File: config.mk
export PLATFORM = asap7
export DESIGN_NAME = accum_32bit
export DESIGN_NICKNAME = d
export VERILOG_FILES = /design/src/rtl/accum_32bit.sv
export SDC_FILE = /design/constraint.sdc
export NUM_CORES = 1
export LEC_CHECK = 0
export ABC_AREA = 1
export BUFFER_PORTS_ARGS = -buffer_cell BUFx2_ASAP7_75t_R
export CORE_ASPECT_RATIO = 0.7
export CORE_UTILIZATION = 40
export CORNER = BC
export CTS_CLUSTER_SIZE = 16
export DETAILED_ROUTE_END_ITERATION = 7
export HOLD_SLACK_MARGIN = 3.0
export PLACE_DENSITY = 0.71
export SYNTH_ARGS = -nofsm -noshare
export SYNTH_HDL_FRONTEND = slang
export SYNTH_SLANG_ARGS = --single-unit
File: constraint.sdc
# times in ps, capacitances in fF
create_clock -name clk -period 1140 [get_ports clk]
set_clock_uncertainty 20 [all_clocks]
set_input_delay 114 -clock clk [delete_from_list [all_inputs] [get_ports clk]]
set_output_delay 114 -clock clk [all_outputs]
set_load 2 [all_outputs]
File: src/rtl/accum_32bit.sv
// Burst accumulator: sums a handshaked stream of 32-bit operands through one
// ripple-carry adder and reports the wrapped sum plus the count of carry-outs.

module fulladder_32bit (
   input  logic [31:0] a,
   input  logic [31:0] b,
   input  logic        cin,
   output logic [31:0] sum,
   output logic        cout
);
   logic [32:0] c;

   assign c[0] = cin;

   for (genvar i = 0; i < 32; i++) begin : g_bit
      assign sum[i]  = a[i] ^ b[i] ^ c[i];
      assign c[i+1]  = (a[i] & b[i]) | (c[i] & (a[i] ^ b[i]));
   end

   assign cout = c[32];
endmodule

module accum_32bit #(
   parameter int LEN_W = 5
) (
   input  logic             clk,
   input  logic             rst_n,
   input  logic             start,
   input  logic [LEN_W-1:0] len,
   input  logic             in_valid,
   output logic             in_ready,
   input  logic [31:0]      in_data,
   output logic             out_valid,
   input  logic             out_ready,
   output logic [31:0]      out_sum,
   output logic [LEN_W-1:0] out_carry_cnt,
   output logic             busy,
   output logic [1:0]       dbg_state_o
);
   // Handshake: a transfer happens on a rising edge where valid && ready are
   // both high; ready/valid driven by this block come only from state_q.
   typedef enum logic [1:0] {
      S_IDLE = 2'd0,
      S_ACC  = 2'd1,
      S_DONE = 2'd2
   } state_t;

   state_t           state_q, state_d;
   logic [31:0]      acc_q, acc_d;
   logic [LEN_W-1:0] cnt_q, cnt_d;
   logic [LEN_W-1:0] rem_q, rem_d;
   logic [31:0]      res_sum_q, res_sum_d;
   logic [LEN_W-1:0] res_cnt_q, res_cnt_d;

   logic [31:0]      add_sum;
   logic             add_cout;
   logic [LEN_W-1:0] cnt_inc;

   fulladder_32bit u_adder (
      .a    (acc_q),
      .b    (in_data),
      .cin  (1'b0),
      .sum  (add_sum),
      .cout (add_cout)
   );

   assign cnt_inc = cnt_q + LEN_W'(add_cout);

   always_ff @(posedge clk or negedge rst_n) begin
      if (!rst_n) begin
         state_q   <= S_IDLE;
         acc_q     <= '0;
         cnt_q     <= '0;
         rem_q     <= '0;
         res_sum_q <= '0;
         res_cnt_q <= '0;
      end else begin
         state_q   <= state_d;
         acc_q     <= acc_d;
         cnt_q     <= cnt_d;
         rem_q     <= rem_d;
         res_sum_q <= res_sum_d;
         res_cnt_q <= res_cnt_d;
      end
   end

   // Result registers are separate from acc_q so the last result survives
   // the accumulator being cleared by the next start.
   always_comb begin
      state_d   = state_q;
      acc_d     = acc_q;
      cnt_d     = cnt_q;
      rem_d     = rem_q;
      res_sum_d = res_sum_q;
      res_cnt_d = res_cnt_q;
      case (state_q)
         S_IDLE: begin
            if (start) begin
               acc_d = '0;
               cnt_d = '0;
               if (len != '0) begin
                  rem_d   = len;
                  state_d = S_ACC;
               end else begin
                  res_sum_d = '0;
                  res_cnt_d = '0;
                  state_d   = S_DONE;
               end
            end
         end
         S_ACC: begin
            if (in_valid) begin
               acc_d = add_sum;
               cnt_d = cnt_inc;
               rem_d = rem_q - LEN_W'(1);
               if (rem_q == LEN_W'(1)) begin
                  res_sum_d = add_sum;
                  res_cnt_d = cnt_inc;
                  state_d   = S_DONE;
               end
            end
         end
         S_DONE: begin
            if (out_ready) state_d = S_IDLE;
         end
         default: state_d = S_IDLE;
      endcase
   end

   assign in_ready      = (state_q == S_ACC);
   assign out_valid     = (state_q == S_DONE);
   assign busy          = (state_q != S_IDLE);
   assign out_sum       = res_sum_q;
   assign out_carry_cnt = res_cnt_q;
   assign dbg_state_o   = state_q;
endmodule

# --- After elaboration in Yosys (flattened, before gate mapping) ---
# Index checks and enable logic that the tools add are counted.
word_totals:
  reg_bits: 81
  inputBits: 42
  output_inout_bits: 42
  word_cells: 208
classes:
  n_addsub: 2
  n_eq_ne: 9
  muxes: 26
  n_bitwise: 157
  n_reduce_logical: 8
ops:
  columns: ["operator", "count"]
  rows:
  - ["2-to-1 mux 32 bit", 6]
  - ["case mux 32 bit (2 select lines)", 2]
  - ["bitwise AND 1 bit", 63]
  - ["XOR 1 bit", 63]
  - ["2-to-1 mux 5 bit", 9]
  - ["bitwise OR 1 bit", 31]
  - ["case mux 5 bit (2 select lines)", 3]
  - ["2-to-1 mux 2 bit", 5]
  - ["inequality test 2 bit (second input constant)", 4]
  - ["AND reduction 4 bit", 2]
  - ["case mux 2 bit (3 select lines)", 1]
  - ["adder 5 x 1 -> 5 bit", 1]
  - ["== test 5 x 1 -> 1 bit (second input constant)", 1]
  - ["AND reduction 5 bit", 1]
  - ["nonzero test 5 bit", 1]
  - ["subtractor 5 x 1 -> 5 bit (second input constant)", 1]
  - ["inequality test 2 x 1 -> 1 bit (second input constant)", 2]
  - ["nonzero test 2 bit", 2]
  - ["AND reduction 3 bit", 1]
  - ["== test 2 x 1 -> 1 bit (second input constant)", 1]
  - ["== test 2 bit (second input constant)", 1]
  - ["zero test 2 bit", 1]

# --- Depth between registers and ports, before layout ---
depth:
  word_depth: 67
  mapped_depth: 69

# --- Modules after synthesis ---
# From an unflattened synthesis, not the netlist that was laid out.
hier_totals:
  cells_unflattened: 551
  area_unflattened_um2: 76.574
modules_own_cells:
  columns: ["mod", "n_inst", "cells_each", "area_each_um2", "seq_area_each_um2"]
  rows:
  - ["accum_32bit", 1, 455, 65.377, 30.705]
  - ["fulladder_32bit", 1, 96, 11.197, 0.000]

# --- Worst setup path before layout ---
# Ideal clock, no wire load.
synth_timing:
  path_type: "input to register"
  start: "input in_data[0]"
  end: "register res_cnt_q[4] (netlist: out_carry_cnt[4])"
  setup_time_ps: 15.4
  t_arrival_ps: 1066.5
  required_time_ps: 1104.6
  slack_ps: 38.1
  stages: 68
  n_path_buf: 0
  path_cell_list: "NAND2x1 > FAx1 > INVx1 > FAx1 > INVx1 > FAx1 > INVx1 > FAx1 > INVx1 > FAx1 > INVx1 > FAx1 > INVx1 > FAx1 > INVx1 > FAx1 > INVx1 > FAx1 > [32 not listed] > INVx1 > FAx1 > INVx1 > FAx1 > INVx1 > FAx1 > INVx1 > FAx1 > INVx1 > FAx1 > INVx1 > FAx1 > NAND2x1 > NOR2x1 > NAND2x1 > AOI21x1 > NAND2x1 > OAI21x1"
synth_via:
  elab_chain_len: 67
synth_rtl:
  columns: ["item", "line", "source"]
  rows:
  - ["start: declaration", "32", "input logic [31:0] in_data,"]
  - ["bitwise AND 1 bit (2 in series)", "17", "assign c[i+1] = (a[i] & b[i]) | (c[i] & (a[i] ^ b[i]));"]
  - ["bitwise OR 1 bit", "17", null]
  - ["bitwise AND 1 bit", "17", null]
  - ["bitwise OR 1 bit", "17", null]
  - ["bitwise AND 1 bit", "17", null]
  - ["bitwise OR 1 bit", "17", null]
  - ["bitwise AND 1 bit", "17", null]
  - ["bitwise OR 1 bit", "17", null]
  - ["[50 not listed]", null, null]
  - ["bitwise AND 1 bit", "17", null]
  - ["bitwise OR 1 bit", "17", null]
  - ["bitwise AND 1 bit", "17", null]
  - ["bitwise OR 1 bit", "17", null]
  - ["adder 5 x 1 -> 5 bit", "67", "assign cnt_inc = cnt_q + LEN_W'(add_cout);"]
  - ["2-to-1 mux 5 bit", "116", "if (rem_q == LEN_W'(1)) begin"]
  - ["2-to-1 mux 5 bit", "112", "if (in_valid) begin"]
  - ["case mux 5 bit (2 select lines)", "96", "case (state_q)"]
  - ["end signal: assignment", "83", "res_cnt_q <= res_cnt_d;"]
  - ["end: declaration", "53", "logic [LEN_W-1:0] res_cnt_q, res_cnt_d;"]
# Every way passes these cells. The select of a mux whose other input is x is not followed.
# A chain may end at the register's enable or synchronous reset.

# --- Final worst setup path ---
# Same ends and word-level chain as after synthesis.

==> impl.org <==
** Detailed routing
- The pre-antenna-repair detailed-routing pass consisted of 3 iterations.
- Starting DRT DRC Count :: 116
- In the routed layout, each cell is associated on average with a via count of 6.25.
- M2 routed wirelength after detailed routing :: 568 microns
- The highest layer touched by signal routing is M5.
- Antenna-violating nets left :: 0
- Count of vias placed by the detailed router :: 4753
- Remaining design rule violation count :: 0
- After detailed routing, the M4 layer carries 150 microns of wire.
- Average wire length per cell after detail routing :: 1.82 microns
- Final wirelength :: 1.38 mm
- Routed M3 length :: 612 microns

** Clock tree
- After clock tree synthesis, the flow added hold-fix buffers numbering 0.
- The clock drives 81 sinks.
- The root buffer cell chosen for the clock tree is BUFx4.
- Counting along the longest clock path gives a buffer depth of 2.
- TritonCTS built the clock tree.
- Number of clock buffers inserted by TritonCTS :: 9
- After clock tree synthesis, the clock-pin slew on the worst setup and hold paths is 20 ps.
- CTS built an H-tree with a depth of 3.
- Clock latency of the later-clocked register in the worst-skew pair :: 49 ps

** Timing
- Slew of the pin with the lowest slew margin :: 211 ps
- Final-report hold violation count :: 0
- Number of pins exceeding their max-slew limit in the final report :: 0
- Slew HR :: 34.0%
- Final period util :: 97.2%
- Top achievable clock speed :: 902 MHz
- RSZ-0062 raised after global routing :: true
- Setup slack on the critical path of the routed design comes to 31.5 ps.
- For the finished layout, the period the worst path requires is 1109 ps.
- Final setup violating endpoints :: 0

** Floorplanning
- Effective utilization at floorplan :: 41.2%
- 84 I/O pins were placed.
- Width of the chip :: 17.9 microns
- Die Outline Area :: 234 sq um
- The total area inside the core boundary comes to 171 sq um.
- Vertical extent of the die :: 13.1 microns
- Total number of placement rows :: 40

** Cells and area
- Share of post-route cells with drive strength above 1 :: 19.1%
- At the end of the flow, the number of nets in the layout was 749.
- Design Area, Final :: 83.2 sq um
- The number of antenna diodes in the final layout is 0.
- Syn-to-layout area delta :: 18.1%

** Synthesis
- Synthesized area per cell :: 0.136 sq um
- Leading cell types by count after synthesis :: 120 x INVx1, 81 x DFFASRHQNx1, 78 x OAI21x1
- For this run, the leading register cell type out of synthesis is DFFASRHQNx1.
- Sequential fraction of the synthesis area :: 43.6%
- By area the synthesized netlist is led by DFFASRHQNx1 44%, OAI21x1 13%, FAx1 9.0%, INVx1 7.4%, NAND2x1 6.7%.
- Flip-flop and latch count after synthesis :: 81
- After synthesis, the largest area contributor takes up 43.6% of total cell area.
- For this run, the number of Yosys warnings is 1.
- Mapped Cells :: 518
- Post-synthesis async set-or-reset flop share :: 100%
- Of all cell types, the one taking the most synthesized area is DFFASRHQNx1.
- Synthesized cell area :: 70.5 sq um
- By instance count, the leading cell after synthesis is INVx1.
- Synth unique cells :: 26

** Placed design
- At the placement stage, the worst setup path has a slack of -28.5 ps.
- Summing all placed instances gives a cell area of 81.1 sq um.
- Count of port buffers added during placement :: 83
- The wire-length estimate of the detail-placed layout is 1.05 mm.
- Global placer's final weighted congestion :: 0.552

** GRT
- Aggregate global routing overflow :: 0
- In the global route stage, overall resource usage came out at 7.61%.
- The first global-routing pass estimated 2.28 mm of wire.
- Entering global routing, the biggest net connects 65 pins.
- The via count of the first global-routing pass is 4592.

** Min path
- Tightest Hold Check Type :: reg2reg

** Power
- In this run the power spent charging and discharging nets is 0.285 mW.
- Cell leakage power :: 38.0 nW
- Switching power as a share of total power :: 49.2%
- Sequential fraction of design power :: 33.0%
- Power after layout :: 0.579 mW
- Total power density per cell area :: 6950 nW/um^2
- Internal power component :: 0.294 mW
- The share of total power dissipated in combinational logic is 56.1%.
- The clock network burns 10.8% of the power.
- The worst-case IR drop observed on VDD is 2.00 mV.

** Worst setup path
- Endpoint type of the worst setup path :: register
- Crit path launch type :: input pin
- Largest stage delay, worst path :: 28 ps
- Most prevalent standard cell on the critical path :: FAx1
- STA puts the critical path data required time at 1153 ps.
- STA puts the critical path data arrival time at 1122 ps.
- Critical path's slowest cell :: FAx1
- For flop-to-flop paths, the worst setup slack is 40 ps.
- The critical path is of the in2reg type.
- Crit-path max FO :: 3

** Run status
- Run status :: finished clean

** Run
- Number of maximum-capacitance constraint violations :: 0
## timing repair
action / CTS / global route
gates resized for setup: 0 / 10
endpoints found under the setup margin: 0 / 12
setup buffers: 0 / 1
## registers in the layout (all words and copies together), names as in the netlist
register,count
out_carry_cnt,5
acc_q,32
out_sum,32
cnt_q,5
dbg_state_o,2
rem_q,5
## cell type report
cell class                 instances  area (sq um)
tap                               80          2.33
multi-input combinational        290          32.6
tie                               81          3.54
sequential                        81          30.7
timing repair buffer              90          6.87
fill                             913          87.6
inverter                         123          5.51
clock inverter                     6         0.729
clock buffer                       9         0.919
## worst max-delay path, delay by kind of cell
| kind | cells | cell delay (ps) |
|---|---|---|
| AND/OR/NAND/NOR | 5 | 61 |
| adder cells (fa/ha/maj) | 31 | 536 |
| buffers and inverters | 31 | 381 |
| AO/OA/AOI/OAI | 2 | 22 |
## worst paths after layout
check | startpoint | endpoint | cells after the start
min in group asynchronous | rst_n | out_sum[4] | 1
max reg2reg | acc_q[0] | out_carry_cnt[4] | 69
max | in_data[0] | out_carry_cnt[4] | 69
max in group asynchronous | rst_n | rem_q[3] | 2
min reg2reg | out_sum[26] | out_sum[26] | 1
min | out_sum[26] | out_sum[26] | 1
## cells by family after synthesis
logic type	count (synthesis)	share of synthesized area [%]
AO/OA/AOI/OAI	126	19.3
AND/OR/NAND/NOR	131	17.3
buffers and inverters	146	10.3
flip-flops	81	43.6
other	1	0.0621
adder cells (fa/ha/maj)	31	8.98
XOR/XNOR	2	0.455
## placed cells by master (no fill, tap or decap), drive strengths merged, types with 5 or more instances in the layout
cell         n
OA21         6
NOR2        31
DFFASRHQN   81
AND3        18
TIEHI       81
NAND2       56
OAI21       78
NAND3        5
AOI21        5
BUF         99
AO21        36
FA          31
OR3         15
INV        128
## power by group through the flow
stage / Clock, mW / Sequential (mW) / Combinational [mW]
after global routing: 0.0665 / 0.194 / 0.342
after global placement: 0 / 0.193 / 0.320
final: 0.0627 / 0.191 / 0.325
after CTS: 0.0638 / 0.191 / 0.325
after floorplan: 0 / 0.182 / 0.283
after detailed placement: 0 / 0.194 / 0.325
## stage by stage
step / std cells / hold WS [ps] / util, % / setup TNS [ps]
after floorplan: 598 / 16.9 / - / 0
after global placement: 744 / 18.0 / 47.5 / -139
after detailed placement: 744 / 18.3 / 47.5 / -225
after CTS: 759 / 18.4 / 48.4 / 0
after global routing: 760 / 19.6 / 48.7 / -282
final: 760 / 18.3 / 48.7 / 0
## per-layer routing
metal	vias to the layer above	global-route usage (%)
M5	0	2.12
M3	325	13.7
M2	2620	18.8
M4	58	3.03
M1	1750	-
M7	-	0
M6	0	0
Note: power is estimated with default switching activity, not from simulation.
